File: src/rtl/key_instr_issuer.sv
// Debounces raw key presses, maps them to 3-bit instructions and presents each for a fixed hold window.
// Optional auto-repeat while the key stays held is compiled in when KEY_AUTOREPEAT_EN is defined.
module key_instr_issuer #(
  parameter int DEB_CYCLES    = 16,
  parameter int HOLD_CYCLES   = 4,
  parameter int CNT_W         = 16,
  parameter int REPEAT_CYCLES = 1024
) (
  input  logic       clk,
  input  logic       rst,
  input  logic [3:0] key_code,
  input  logic       key_down,
  input  logic       ready,
  output logic       new_instruction,
  output logic [2:0] instruction,
  output logic       busy,
  output logic       err
);

  typedef enum logic [2:0] {
    WAIT_KEY,
    DEB_PRESS,
    ISSUE,
    WAIT_READY,
    DEB_RELEASE
  } state_t;

  localparam logic [2:0]       IDLE_CODE = 3'b101;
  localparam logic [CNT_W-1:0] DEB_MAX   = CNT_W'(DEB_CYCLES);
  localparam logic [CNT_W-1:0] DEB_LAST  = CNT_W'(DEB_CYCLES - 1);
  localparam logic [CNT_W-1:0] HOLD_LAST = CNT_W'(HOLD_CYCLES - 1);

  // Parameter sanity checks resolved at elaboration.
  if (DEB_CYCLES < 1 || HOLD_CYCLES < 2 || REPEAT_CYCLES < 1) begin : g_bad_range
    $error("key_instr_issuer: parameter below its minimum");
  end
  if ((DEB_CYCLES >> CNT_W) != 0 || (HOLD_CYCLES >> CNT_W) != 0 ||
      (REPEAT_CYCLES >> CNT_W) != 0) begin : g_bad_width
    $error("key_instr_issuer: CNT_W too narrow for the configured cycle counts");
  end

  state_t           r_state;
  state_t           w_state_next;
  logic [CNT_W-1:0] r_cnt;
  logic [CNT_W-1:0] w_cnt_next;
  logic [CNT_W-1:0] w_cnt_inc;
  logic [3:0]       r_key;
  logic [3:0]       w_key_next;
  logic             w_err_next;
  logic             w_mapped;
  logic             w_rpt_fire;

  logic             r_new_instruction;
  logic [2:0]       r_instruction;
  logic             r_busy;
  logic             r_err;

  assign w_mapped  = (r_key <= 4'h4);
  assign w_cnt_inc = (r_cnt == '1) ? r_cnt : r_cnt + 1'b1;

`ifdef KEY_AUTOREPEAT_EN
  localparam logic [CNT_W-1:0] RPT_LAST = CNT_W'(REPEAT_CYCLES - 1);
  logic [CNT_W-1:0] r_rpt_cnt;
  logic             w_rpt_hold;

  assign w_rpt_hold = (r_state == DEB_RELEASE) && key_down && (key_code == r_key);
  assign w_rpt_fire = w_rpt_hold && w_mapped && (r_rpt_cnt >= RPT_LAST);

  // Hold counter only advances while the same key stays down after release debounce began.
  always_ff @(posedge clk) begin
    if (rst) begin
      r_rpt_cnt <= '0;
    end else if (w_rpt_hold && !w_rpt_fire) begin
      r_rpt_cnt <= (r_rpt_cnt == '1) ? r_rpt_cnt : r_rpt_cnt + 1'b1;
    end else begin
      r_rpt_cnt <= '0;
    end
  end
`else
  assign w_rpt_fire = 1'b0;
`endif

  // NOTE: sequential state uses non-blocking assignments so every register samples pre-edge values.
  always_ff @(posedge clk) begin
    if (rst) begin
      r_state <= WAIT_KEY;
      r_cnt   <= '0;
      r_key   <= '0;
    end else begin
      r_state <= w_state_next;
      r_cnt   <= w_cnt_next;
      r_key   <= w_key_next;
    end
  end

  // NOTE: every output of this block gets a default first so no path can infer a latch.
  always_comb begin
    w_state_next = r_state;
    w_cnt_next   = r_cnt;
    w_key_next   = r_key;
    w_err_next   = 1'b0;
    unique case (r_state)
      WAIT_KEY: begin
        w_cnt_next = '0;
        if (key_down) begin
          w_key_next   = key_code;
          w_state_next = DEB_PRESS;
        end
      end
      DEB_PRESS: begin
        if (!key_down || key_code != r_key) begin
          w_cnt_next   = '0;
          w_state_next = WAIT_KEY;
        end else if (r_cnt >= DEB_MAX) begin
          w_cnt_next = '0;
          if (w_mapped) begin
            w_state_next = ISSUE;
          end else begin
            w_err_next   = 1'b1;
            w_state_next = DEB_RELEASE;
          end
        end else begin
          w_cnt_next = w_cnt_inc;
        end
      end
      ISSUE: begin
        if (r_cnt >= HOLD_LAST) begin
          w_cnt_next   = '0;
          w_state_next = WAIT_READY;
        end else begin
          w_cnt_next = w_cnt_inc;
        end
      end
      WAIT_READY: begin
        w_cnt_next = '0;
        if (ready) begin
          w_state_next = DEB_RELEASE;
        end
      end
      DEB_RELEASE: begin
        if (w_rpt_fire) begin
          w_cnt_next   = '0;
          w_state_next = ISSUE;
        end else if (key_down) begin
          w_cnt_next = '0;
        end else if (r_cnt >= DEB_LAST) begin
          w_cnt_next   = '0;
          w_state_next = WAIT_KEY;
        end else begin
          w_cnt_next = w_cnt_inc;
        end
      end
      default: begin
        w_cnt_next   = '0;
        w_state_next = WAIT_KEY;
      end
    endcase
  end

  // Output stage: registered view of the current state, so issue starts one cycle after ISSUE is entered.
  always_ff @(posedge clk) begin
    if (rst) begin
      r_new_instruction <= 1'b0;
      r_instruction     <= IDLE_CODE;
      r_busy            <= 1'b0;
      r_err             <= 1'b0;
    end else begin
      r_new_instruction <= (r_state == ISSUE);
      r_instruction     <= (r_state == ISSUE) ? r_key[2:0] : IDLE_CODE;
      r_busy            <= (r_state != WAIT_KEY);
      r_err             <= w_err_next;
    end
  end

  assign new_instruction = r_new_instruction;
  assign instruction     = r_instruction;
  assign busy            = r_busy;
  assign err             = r_err;

endmodule

File: config.mk
export PLATFORM = asap7
export DESIGN_NAME = key_instr_issuer
export DESIGN_NICKNAME = d
export VERILOG_FILES = /design/src/rtl/key_instr_issuer.sv
export SDC_FILE = /design/constraint.sdc
export NUM_CORES = 1
export LEC_CHECK = 0
export ABC_AREA = 1
export BUFFER_PORTS_ARGS = -buffer_cell BUFx2_ASAP7_75t_R
export CORE_AREA = 1 1 7.8 8
export CORNER = BC
export DETAILED_ROUTE_END_ITERATION = 8
export DIE_AREA = 0 0 8.8 9
export HOLD_SLACK_MARGIN = 6.0
export SYNTH_ARGS = -nofsm -noshare
export SYNTH_HDL_FRONTEND = slang
export SYNTH_SLANG_ARGS = --single-unit
export TNS_END_PERCENT = 100
File: constraint.sdc
# times in ps, capacitances in fF
create_clock -name clk -period 250 [get_ports clk]
set_clock_uncertainty 10 [all_clocks]
set_input_delay 50 -clock clk [delete_from_list [all_inputs] [get_ports clk]]
set_output_delay 50 -clock clk [all_outputs]
set_load 2 [all_outputs]
==> results of run 1 <==
cells in the mapped netlist:
| cell type | count | area share |
|---|---|---|
| AND2x2 | 9 | 0.051 |
| AND2x4 | 2 | 0.019 |
| AND3x1 | 2 | 0.011 |
| AND3x2 | 1 | 0.0066 |
| AND4x1 | 1 | 0.0066 |
| AO21x1 | 6 | 0.034 |
| AOI21x1 | 1 | 0.0075 |
| BUFx2 | 2 | 0.0094 |
| BUFx8 | 1 | 0.011 |
| DFFHQNx1 | 18 | 0.34 |
| INVx1 | 14 | 0.040 |
| INVx2 | 1 | 0.0038 |
| INVx3 | 2 | 0.0094 |
| INVx5 | 2 | 0.013 |
| NAND2x1 | 9 | 0.051 |
| NAND2x2 | 1 | 0.0094 |
| NAND3x1 | 4 | 0.041 |
| NOR2x1 | 18 | 0.10 |
| NOR2x2 | 7 | 0.066 |
| NOR3x1 | 1 | 0.010 |
| OA211x2 | 1 | 0.0075 |
| OA21x2 | 2 | 0.013 |
| OAI21x1 | 5 | 0.038 |
| OR4x2 | 1 | 0.0075 |
| XNOR2x2 | 3 | 0.031 |
| XOR2x2 | 6 | 0.062 |
registers in the layout, indices dropped and copies added, names as in the netlist:
signal / cells
busy: 1
err: 1
instruction: 3
new_instruction: 1
r_cnt: 5
r_key: 4
r_state: 3
kinds of logic after synthesis:
family / count (synthesis)
AO/OA/AOI/OAI: 15
flip-flops: 18
XOR/XNOR: 9
buffers and inverters: 22
AND/OR/NAND/NOR: 56
power groups by stage:
| stage | registers, µW | logic [µW] | clock network, µW |
|---|---|---|---|
| 2_1_floorplan | 179 | 242 | 0 |
| 3_3_place_gp | 182 | 262 | 0 |
| 3_5_place_dp | 182 | 264 | 0 |
| 4_1_cts | 177 | 265 | 63.3 |
| 5_1_grt | 179 | 274 | 66.1 |
| 6_report | 177 | 263 | 61.6 |
worst paths after layout:
kind / to / slack (ps)
worst min register to register: instruction[0]$_SDFF_PP1_ / 33
worst max register to register: r_state[0]$_SDFFE_PP0P_ / 50
worst max-delay path: r_state[0]$_SDFFE_PP0P_ / 50
worst min-delay path: busy$_SDFF_PP0_ / 11
metal layers:
metal | vias up | track usage | share of wire
M1 | 393 | - | -
M2 | 471 | 0.0770 | 0.39
M3 | 31 | 0.0731 | 0.48
M4 | 11 | 0.0177 | 0.075
M5 | 0 | 0.0208 | 0.047
M6 | 0 | 0 | 0
M7 | - | 0 | 0
layout make-up:
class / count / area, µm²
timing repair buffer: 13 / 0.948
clock buffer: 4 / 0.335
fill: 241 / 27.7
sequential: 18 / 5.25
multi-input combinational: 80 / 8.89
tap: 50 / 1.46
inverter: 19 / 1.02
through the flow:
stage | worst slack (ps) | cells | hold slack [ps] | total power [µW]
2_1_floorplan | 56.6 | 120 | 30.4 | 421
3_3_place_gp | 50.8 | 180 | 31.8 | 444
3_5_place_dp | 48.5 | 180 | 32.5 | 446
4_1_cts | 49.7 | 184 | 11.4 | 505
5_1_grt | 40.7 | 184 | 11.0 | 520
6_report | 49.6 | 184 | 11.4 | 502
==> summary.md, run 1 <==
| Metric | Value |
|---|---|
| Outcome | finished, final reports clean |
| Vias in the first global route | 929 |
| Yosys cell types | 26 |
| First-pass GRT wire length | 381 µm |
| F_max | 4990 MHz |
| Critical Path AT | 216 ps |
| Skew-Pair Late Insertion Delay | 34 ps |
| Area Overhead vs Synth | 15.6% |
| Clock tree sinks | 18 |
| Worst rel slew slack | 0.790 |
| Initial Utilization | 0.340 |
| R2r startpoint | r_state[2]$_SDFFE_PP0P_ |
| Mapped Area | 15.5 µm² |
| PD cells | 28,000 nW/µm² |
| CTS tree | done |
| Yosys warns | 1 |
| RSZ-0062 raised after global routing | no |
| H-Tree Level Count | 1 |
| Static Leak | 0.0110 µW |
| Final core utilization | 0.393 |
| Worst slew pin tran | 67.1 ps |
| Cts bufs inserted | 3 |
| # diodes | 0 |
| Setup crit end kind | flop |
| I/O pins | 14 |
| Largest net degree at the start of global routing | 12 |
| Chip width | 8.80 µm |
| Worst EP required | 266 ps |
| Via count | 906 |
| Die ar. | 79.2 µm² |
| Global-route congestion overflow total | 0 |
| Area share of and/or/nand/nor cells after synthesis | 0.381 |
| Placed Area | 17.6 µm² |
| Post-synthesis adder-cell area fraction | 0 |
| Routed WL | 214 µm |
| Clk Tree Root Cell | BUFx2 |
| Most used cell, CP | NOR2x2 |
| Sequential power share | 0.353 |
| Final hold violations | 0 |
| Max Cap Viol | 0 |
| R2R depth | 8 |
| Routed wl M4 | 16 µm |
| Crit Path Category | reg -> reg |
| Synth Area per Inst | 0.129 µm² |
| Clock power frac | 0.123 |
| Routed vias/inst | 4.92 |
| Slowest cell on crit path | DFFHQNx1 |
| CP startpoint | r_state[2]$_SDFFE_PP0P_ |
| Startpoint type of the worst setup path | flop |
| Largest family of logic cells by synthesized area | simple AND/OR/NAND/NOR gates |
| Synth Instances | 120 |
| Seq/Total Area, Yosys | 0.339 |
| Crit-path cells | INVx3 > NOR2x2 > NAND2x1 > NOR3x1 > AOI21x1 > OAI21x1 > AND2x2 > NOR2x2 |
| DRT iter0 DRCs | 7 |
| Drc violations | 0 |
| Xor/xnor share of the synthesized area | 0.0932 |
| DR pass1 iterations | 2 |
| M2 Wirelength | 84 µm |
| Final period util | 0.802 |
| Crit path depth | 8 |
| Total negative slack | 0 ps |
| Total GRT Usage | 0.0384 |
| Most frequent cells in the layout | 18 x NOR2x1, 18 x DFFHQNx1, 16 x BUFx2, 14 x INVx1 |
| # Post-CTS Setup Buffers | 0 |
| Int Pwr | 288 µW |
| Final Setup Violations | 0 |
| Slew Limit Fails | 0 |
| #FFs+latches synth | 18 |
| WL per Instance | 1.16 µm |
| CP max stage delay | 60 ps |
| HPWL Detailed | 180 µm |
| Crit path time final | 200 ps |
| Clock tree buffer depth | 2 |
| Post-route cell area | 17.9 µm² |
| CTS Hold Bufs | 0 |
| Post-cts resize count | 0 |
| Gpl congestion | 0.483 |
| I/O Buffers | 13 |
| Die Y | 9 µm |
| Comb pwr share | 0.524 |
| Hold depth | 2 |
| Sw frac | 0.425 |
| Type of the tightest min-delay check | in -> reg |
| FP Rows | 25 |
| Max IR drop VDD | 5.12 mV |
| Crit path max-delay family | simple AND/OR/NAND/NOR gates |
| Nets | 143 |
| CP Max Fanout | 6 |
| Min-delay src | rst |
| Worst-path clk slew | 25 ps |
| Core ar. | 45.6 µm² |
| DR WL M3 | 103 µm |
| Antenna viol nets, final | 0 |
| Share of layout cells above drive strength 1 | 0.410 |
| WP buf/inv | 1 |
| Synthesized net count | 128 |
| Switching Power | 213 µW |
| Complex-gate fraction of the synthesized area | 0.0998 |
No activity file was read; power rests on OpenSTA's default activity.
==> run 2, diff against run 1 <==
==> constraint.sdc (replaced) <==
# times in ps, capacitances in fF
create_clock -name clk -period 180 [get_ports clk]
set_clock_uncertainty 10 [all_clocks]
set_input_delay 36 -clock clk [delete_from_list [all_inputs] [get_ports clk]]
set_output_delay 36 -clock clk [all_outputs]
set_load 2 [all_outputs]
==> run 2 against run 1 <==
The run now ends with negative setup slack unresolved; non-clock buffer count rose by 23; sequential cell count is the same; die area did not move; final area rose by 13%; first-iteration DRC count grew to 4.1 times the previous value; setup slack lost 54 ps; sequential power grew 32%; global-route usage up 0.71 points; fmax grew 8.7%; sequential share of layout area decreased by 3.2 points; combinational power rose by 83%; critical path type unchanged.
==> summary.md, run 2 (synthesized netlist as in run 1, its figures left out) <==
| Metric | Value |
|---|---|
| Type of the tightest min-delay check | in -> reg |
| Comb pwr share | 0.601 (+0.077) |
| Global-route congestion overflow total | 0 (unchanged) |
| Worst rel slew slack | 0.864 (+0.0734) |
| CP max stage delay | 51 ps (-8 ps) |
| Routed WL | 252 µm (+18%) |
| Via count | 974 (+7.5%) |
| Cts bufs inserted | 3 (unchanged) |
| Final hold violations | 0 (unchanged) |
| Vias in the first global route | 1,047 (+13%) |
| Core ar. | 45.6 µm² (unchanged) |
| Clk Tree Root Cell | BUFx2 |
| Clock tree sinks | 18 (unchanged) |
| Gpl congestion | 0.485 (+0.54%) |
| Skew-Pair Late Insertion Delay | 34 ps (about the same) |
| PD cells | 39,500 nW/µm² (+41%) |
| F_max | 5420 MHz (+8.7%) |
| Chip width | 8.80 µm (unchanged) |
| Max reg flops | 5 (unchanged) |
| Setup crit end kind | flop |
| Max IR drop VDD | 6.12 mV (+20%) |
| Sequential power share | 0.291 (-0.062) |
| DRT iter0 DRCs | 29 (+22) |
| # fillers | 235 (-2.5%) |
| Final WS setup | -4.35 ps (-53.9 ps) |
| Clock power frac | 0.108 (-0.015) |
| Outcome | finished with violations |
| Int Pwr | 480 µW (+66%) |
| Crit path time final | 184 ps (-16.1 ps) |
| Final period util | 1.02 (+0.223) |
| I/O pins | 14 (unchanged) |
| Startpoint type of the worst setup path | flop |
| Max Cap Viol | 0 (unchanged) |
| Dpl ws | -7.56 ps (-56.0 ps) |
| I/O Buffers | 13 (unchanged) |
| Tot Pwr | 801 µW (+60%) |
| H-Tree Level Count | 1 (unchanged) |
| Nets | 166 (+16%) |
| Biggest register | r_cnt |
| Slowest cell on crit path | DFFHQNx2 |
| CP Max Fanout | 6 (unchanged) |
| Area Overhead vs Synth | 31.1% |
| CTS tree | done |
| Worst-path clk slew | 24 ps (about the same) |
| Most frequent cells in the layout | 18 x NOR2x1, 18 x BUFx3, 17 x BUFx2, 15 x DFFHQNx1, 14 x INVx1 |
| Die ar. | 79.2 µm² (unchanged) |
| Drc violations | 0 (unchanged) |
| First-pass GRT wire length | 438 µm (+15%) |
| Crit path max-delay family | simple AND/OR/NAND/NOR gates |
| HPWL Detailed | 208 µm (+16%) |
| Static Leak | 0.0141 µW (+28%) |
| Critical Path AT | 203 ps (-13 ps) |
| Sw frac | 0.401 (-0.0239) |
| Failing checks | negative setup slack |
| Crit Path Category | reg -> reg |
| WL per Instance | 1.22 µm (+4.7%) |
| Largest net degree at the start of global routing | 11 (-1) |
| Largest regs | r_cnt (5), r_key (4) |
| Total GRT Usage | 0.0455 (+0.00711) |
| Die Y | 9 µm (unchanged) |
| DR pass1 iterations | 2 (unchanged) |
| RSZ-0062 raised after global routing | yes |
| Share of layout cells above drive strength 1 | 0.516 (+0.105) |
| Final Setup Violations | 4 (+4) |
| Clock tree buffer depth | 2 (unchanged) |
| Worst slew pin tran | 43.6 ps (-23.5 ps) |
| Switching Power | 322 µW (+51%) |
| Initial Utilization | 0.340 (unchanged) |
| WP buf/inv | 3 (+2) |
| Antenna viol nets, final | 0 (unchanged) |
| Crit-path cells | BUFx6f > INVx4 > BUFx6f > NAND3x1 > NAND3x1 > NOR2x1 > OAI21x1 > AND2x2 > NOR2x2 |
| Slew Limit Fails | 0 (unchanged) |
| Worst EP required | 199 ps (-67 ps) |
| Routed vias/inst | 4.71 (-4.4%) |
| FP Rows | 25 (unchanged) |
| # diodes | 0 (unchanged) |
| Total negative slack | -14.4 ps (-14.4 ps) |
-- run 2: cell count changes in the layout (fill, tap and decap cells not counted), sizes merged --
cell / before / now
BUF: 17 / 40
-- run 2: metal layers --
layer	routed length, µm	global-route usage	vias to the layer above
M7	0	0	-
M6	0	0	0
M5	10	0.0231	0
M4	13	0.0141	12
M3	126	0.0954	30
M2	102	0.0887	493
M1	-	-	439
-- run 2: layout make-up --
class	count	area [µm²]	share of cell area
multi-input combinational	80	9.00	0.443
sequential	18	5.29	0.261
timing repair buffer	36	3.18	0.157
tap	50	1.46	0.0718
inverter	19	1.04	0.0510
clock buffer	4	0.335	0.0165
-- run 2: worst paths after layout --
path / startpoint / end / slack [ps] / depth (start not counted)
worst max-delay path: r_state[1]$_SDFFE_PP0P_ / r_state[1]$_SDFFE_PP0P_ / -4 / 9
worst min register to register: r_key[0]$_SDFFE_PP0P_ / instruction[0]$_SDFF_PP1_ / 41 / 2
worst max register to register: r_state[1]$_SDFFE_PP0P_ / r_state[1]$_SDFFE_PP0P_ / -4 / 9
worst min-delay path: rst / busy$_SDFF_PP0_ / 9 / 3
-- run 2: timing repair --
item / CTS / global route
endpoints found under the hold margin: 1 / 0
pin swaps: 6 / 3
setup endpoints to repair: 3 / 8
gates resized for setup: 2 / 1
setup buffers: 1 / 0
hold buffers: 1 / 0
-- run 2: power by group through the flow --
stage	clock network (µW)	logic, µW	registers [µW]
after floorplan	0	336	251
after global placement	0	461	240
after detailed placement	0	466	240
after CTS	89.7	482	233
after global routing	92.3	499	236
final	86.5	482	233
-- run 2: worst register-to-register path, delay by kind of cell (launching register included) --
family	cells	stage delay [ps]
flops	1	51
buf+inv	3	35
compound gates	1	19
simple gates	5	64
-- run 2: per-stage QoR --
step,std cells,instance area (µm²),hold slack [ps],utilization
after floorplan,120,15.5,22.4,-
after global placement,201,19.6,36.1,0.430
after detailed placement,201,19.6,36.4,0.430
after CTS,207,20.3,8.43,0.445
after global routing,207,20.3,8.86,0.445
final,207,20.3,9.38,0.445
==> run 3, diff against run 2 <==
--- a/config.mk
+++ b/config.mk
@@ -5,12 +5,11 @@
 export SDC_FILE = /design/constraint.sdc
 export NUM_CORES = 1
 export LEC_CHECK = 0
-export ABC_AREA = 1
 export BUFFER_PORTS_ARGS = -buffer_cell BUFx2_ASAP7_75t_R
-export CORE_AREA = 1 1 7.8 8
+export CORE_AREA = 1 1 7.3 7.5
 export CORNER = BC
 export DETAILED_ROUTE_END_ITERATION = 8
-export DIE_AREA = 0 0 8.8 9
+export DIE_AREA = 0 0 8.3 8.5
 export HOLD_SLACK_MARGIN = 6.0
 export SYNTH_ARGS = -nofsm -noshare
 export SYNTH_HDL_FRONTEND = slang
==> run 3 against run 2 <==
The run now ends clean; worst hold slack improved by 3.2 ps; sequential power decreased by 3%; final area is 15% lower; routed wire length is 17% lower; highest routed layer unchanged; first-iteration DRC count fell by 62%; largest cell class unchanged; largest power group unchanged; via count shrank 5.4%; final cell count decreased by 13%; area after synthesis is 15% lower.
==> summary.md, run 3 <==
| Metric | Value |
|---|---|
| Outcome | finished, final reports clean |
| Die ar. | 70.6 µm² (-11%) |
| Setup crit end kind | flop |
| Multi-input logic area | 7.03 µm² (-22%) |
| Crit Path Category | reg -> reg |
| WL per Instance | 1.16 µm (-4.6%) |
| Comb pwr share | 0.497 (-0.104) |
| Final Setup Violations | 0 (-4) |
| Clock power frac | 0.137 (+0.029) |
| Most frequent cell after synthesis | DFFHQNx1 |
| Type of the tightest min-delay check | in -> reg |
| Final hold violations | 0 (unchanged) |
| Routed WL | 209 µm (-17%) |
| Synth Instances | 100 (-17%) |
| Max Cap Viol | 0 (unchanged) |
| RSZ-0062 raised after global routing | yes |
| DRT iter0 DRCs | 11 (-62%) |
| Top-area cell type share of the netlist area | 0.398 (+0.0592) |
| Final period util | 0.994 (-0.0301) |
| R2R depth | 6 (-3) |
| # diodes | 0 (unchanged) |
| Yosys warns | 1 (unchanged) |
| Clk Tree Root Cell | BUFx2 |
| Total GRT Usage | 0.0407 (-0.00474) |
| Routed wl M4 | 13 µm (unchanged) |
| Clock tree buffer depth | 2 (unchanged) |
| M3 Use GR | 0.0736 (-0.0218) |
| Most frequent cells in the layout | 19 x BUFx3, 18 x DFFHQNx1, 16 x BUFx2, 14 x INVx1, 11 x NAND2x1 |
| Clock tree sinks | 18 (unchanged) |
| H-Tree Level Count | 1 (unchanged) |
| Most common cell after layout, fill and taps aside | BUFx3 |
| Max IR drop VDD | 6.39 mV (+4.3%) |
| FP Rows | 23 (-8.0%) |
| Final WS setup | 1.07 ps (+5.43 ps) |
| Sw frac | 0.328 (-0.0727) |
| Global-route congestion overflow total | 0 (unchanged) |
| Largest net degree at the start of global routing | 11 (unchanged) |
| Nets | 143 (-14%) |
| Post-synth ARST share | 0 (unchanged) |
| Int Pwr | 418 µW (-13%) |
| Skew-Pair Late Insertion Delay | 33 ps (about the same) |
| Max reg flops | 5 (unchanged) |
| Worst slew pin tran | 50.6 ps (+7.01 ps) |
| DR WL M3 | 94 µm (-25%) |
| Chip width | 8.30 µm (-5.7%) |
| Static Leak | 0.0119 µW (-16%) |
| Slew Limit Fails | 0 (unchanged) |
| Grt M4 use | 0.00893 (-0.00513) |
| Yosys cell types | 26 (unchanged) |
| M2 Wirelength | 91 µm (-11%) |
| Hold depth | 2 (-1) |
| Global route hottest layer | M2 |
| Antenna viol nets, final | 0 (unchanged) |
| I/O Buffers | 13 (unchanged) |
| Reg area | 5.25 µm² (-0.83%) |
| Synth top area cells | DFFHQNx1 40%, NAND2x1 7.3%, XOR2x2 7.3%, OA211x2 6.2%, AND3x1 4.6% |
| Startpoint type of the worst setup path | flop |
| # fillers | 188 (-20%) |
| Routed vias/inst | 5.12 (+8.7%) |
| Hold slack | 12.5 ps (+3.15 ps) |
| Area Overhead vs Synth | 31.4% |
| Largest regs | r_cnt (5), r_key (4) |
| CP Max Fanout | 8 (+2) |
| Dpl ws | -3.54 ps (+4.02 ps) |
| Area leader, netlist | DFFHQNx1 |
| Biggest register | r_cnt |
| Gpl congestion | 0.487 (+0.27%) |
| CTS tree | done |
| Hold endpoint | r_key[2]$_SDFFE_PP0P_ |
| Total negative slack | 0 ps (+14.4 ps) |
| HPWL Detailed | 169 µm (-19%) |
| #FFs+latches synth | 18 (unchanged) |
| Seq/Total Area, Yosys | 0.398 (+0.0592) |
| Top FF cell, synth | DFFHQNx1 |
| Crit path time final | 179 ps (-5.43 ps) |
| Vias in the first global route | 856 (-18%) |
| Mapped Area | 13.2 µm² (-15%) |
| Post-synth top cells | 18 x DFFHQNx1, 14 x INVx1, 11 x NAND2x1 |
| Worst-path clk slew | 23 ps (about the same) |
| PD cells | 35,900 nW/µm² (-9.1%) |
| Worst rel slew slack | 0.842 (-0.0219) |
| Post-route cell area | 17.3 µm² (-15%) |
| Cts bufs inserted | 3 (unchanged) |
| Placed Area | 16.5 µm² (-16%) |
| Critical Path AT | 196 ps (-7 ps) |
| Die Y | 8.50 µm (-5.6%) |
| F_max | 5590 MHz (+3.0%) |
| Via count | 921 (-5.4%) |
| Cells after DPL | 171 (-15%) |
| First-pass GRT wire length | 356 µm (-19%) |
| Min-delay src | key_code[2] |
| Switching Power | 204 µW (-36%) |
| Initial Utilization | 0.339 (-0.00102) |
| I/O pins | 14 (unchanged) |
| Worst reg2reg setup slack | 1 ps (+5 ps) |
| Synthesized net count | 108 (-16%) |
| Core ar. | 38.9 µm² (-15%) |
| DR pass1 iterations | 2 (unchanged) |
| Synth Area per Inst | 0.132 µm² (+2.1%) |
| Post-Layout Cell Count | 180 (-13%) |
| R2r startpoint | r_state[0]$_SDFFE_PP0P_ |
| Sequential power share | 0.366 (+0.075) |
| Worst EP required | 197 ps (-2 ps) |
| GR Util M2 | 0.0926 (+0.00384) |
| Share of layout cells above drive strength 1 | 0.485 (-0.0308) |
| R2R Path End | r_state[0]$_SDFFE_PP0P_ |
| Drc violations | 0 (unchanged) |
-- run 3: cell type report --
| class | count | area share |
|---|---|---|
| clock buffer | 4 | 0.0194 |
| inverter | 14 | 0.0354 |
| multi-input combinational | 65 | 0.406 |
| sequential | 18 | 0.303 |
| tap | 46 | 0.0774 |
| timing repair buffer | 33 | 0.159 |
-- run 3: repair_timing --
item | CTS | global route
hold buffers | 0 | 0
setup buffers | 1 | 4
pin swaps | 1 | 3
resized for setup | 0 | 1
setup endpoints to repair | 2 | 3
-- run 3: worst max path at each step --
stage                                        from                 endpoint  slack (ps)
after floorplan               r_cnt[0]$_SDFF_PP0_  r_state[0]$_SDFFE_PP0P_          -8
after global placement    r_state[0]$_SDFFE_PP0P_  r_state[0]$_SDFFE_PP0P_          -4
after detailed placement      r_cnt[2]$_SDFF_PP0_  r_state[0]$_SDFFE_PP0P_          -4
after CTS                 r_state[0]$_SDFFE_PP0P_  r_state[0]$_SDFFE_PP0P_        0.08
after global routing      r_state[0]$_SDFFE_PP0P_  r_state[0]$_SDFFE_PP0P_          -3
final                     r_state[0]$_SDFFE_PP0P_  r_state[0]$_SDFFE_PP0P_           1
-- run 3: logic make-up (layout without fill, tap and decap cells) --
family	Yosys count	after routing	synth area share
AO/OA/AOI/OAI	20	20	0.178
XOR/XNOR	7	7	0.0863
AND/OR/NAND/NOR	38	38	0.264
buffers and inverters	17	51	0.0730
flip-flops	18	18	0.398
-- run 3: power groups by stage --
stage,Clock [µW],Sequential (µW),Combinational [µW]
6_report,85.2,227,309
4_1_cts,85.8,227,297
3_5_place_dp,0,234,296
5_1_grt,92.0,229,323
2_1_floorplan,0,242,225
3_3_place_gp,0,234,295
-- run 3: layer usage --
layer	vias to the layer above	share of wire
M5	0	0.043
M6	0	0
M7	-	0
M1	403	-
M2	466	0.44
M3	42	0.45
M4	10	0.062
-- run 3: through the flow --
stage,total power (µW),utilization
2_1_floorplan,467,-
3_5_place_dp,531,0.424
4_1_cts,610,0.435
5_1_grt,644,0.445
3_3_place_gp,529,0.424
6_report,622,0.445
-- run 3: worst max-delay path, stage by stage (launching register included) --
cell and delay [ps]:
DFFHQNx1 40, BUFx6f 17, AND2x4 14, AO32x1 21
AO221x2 31, OR4x1 31, OAI21x1 6
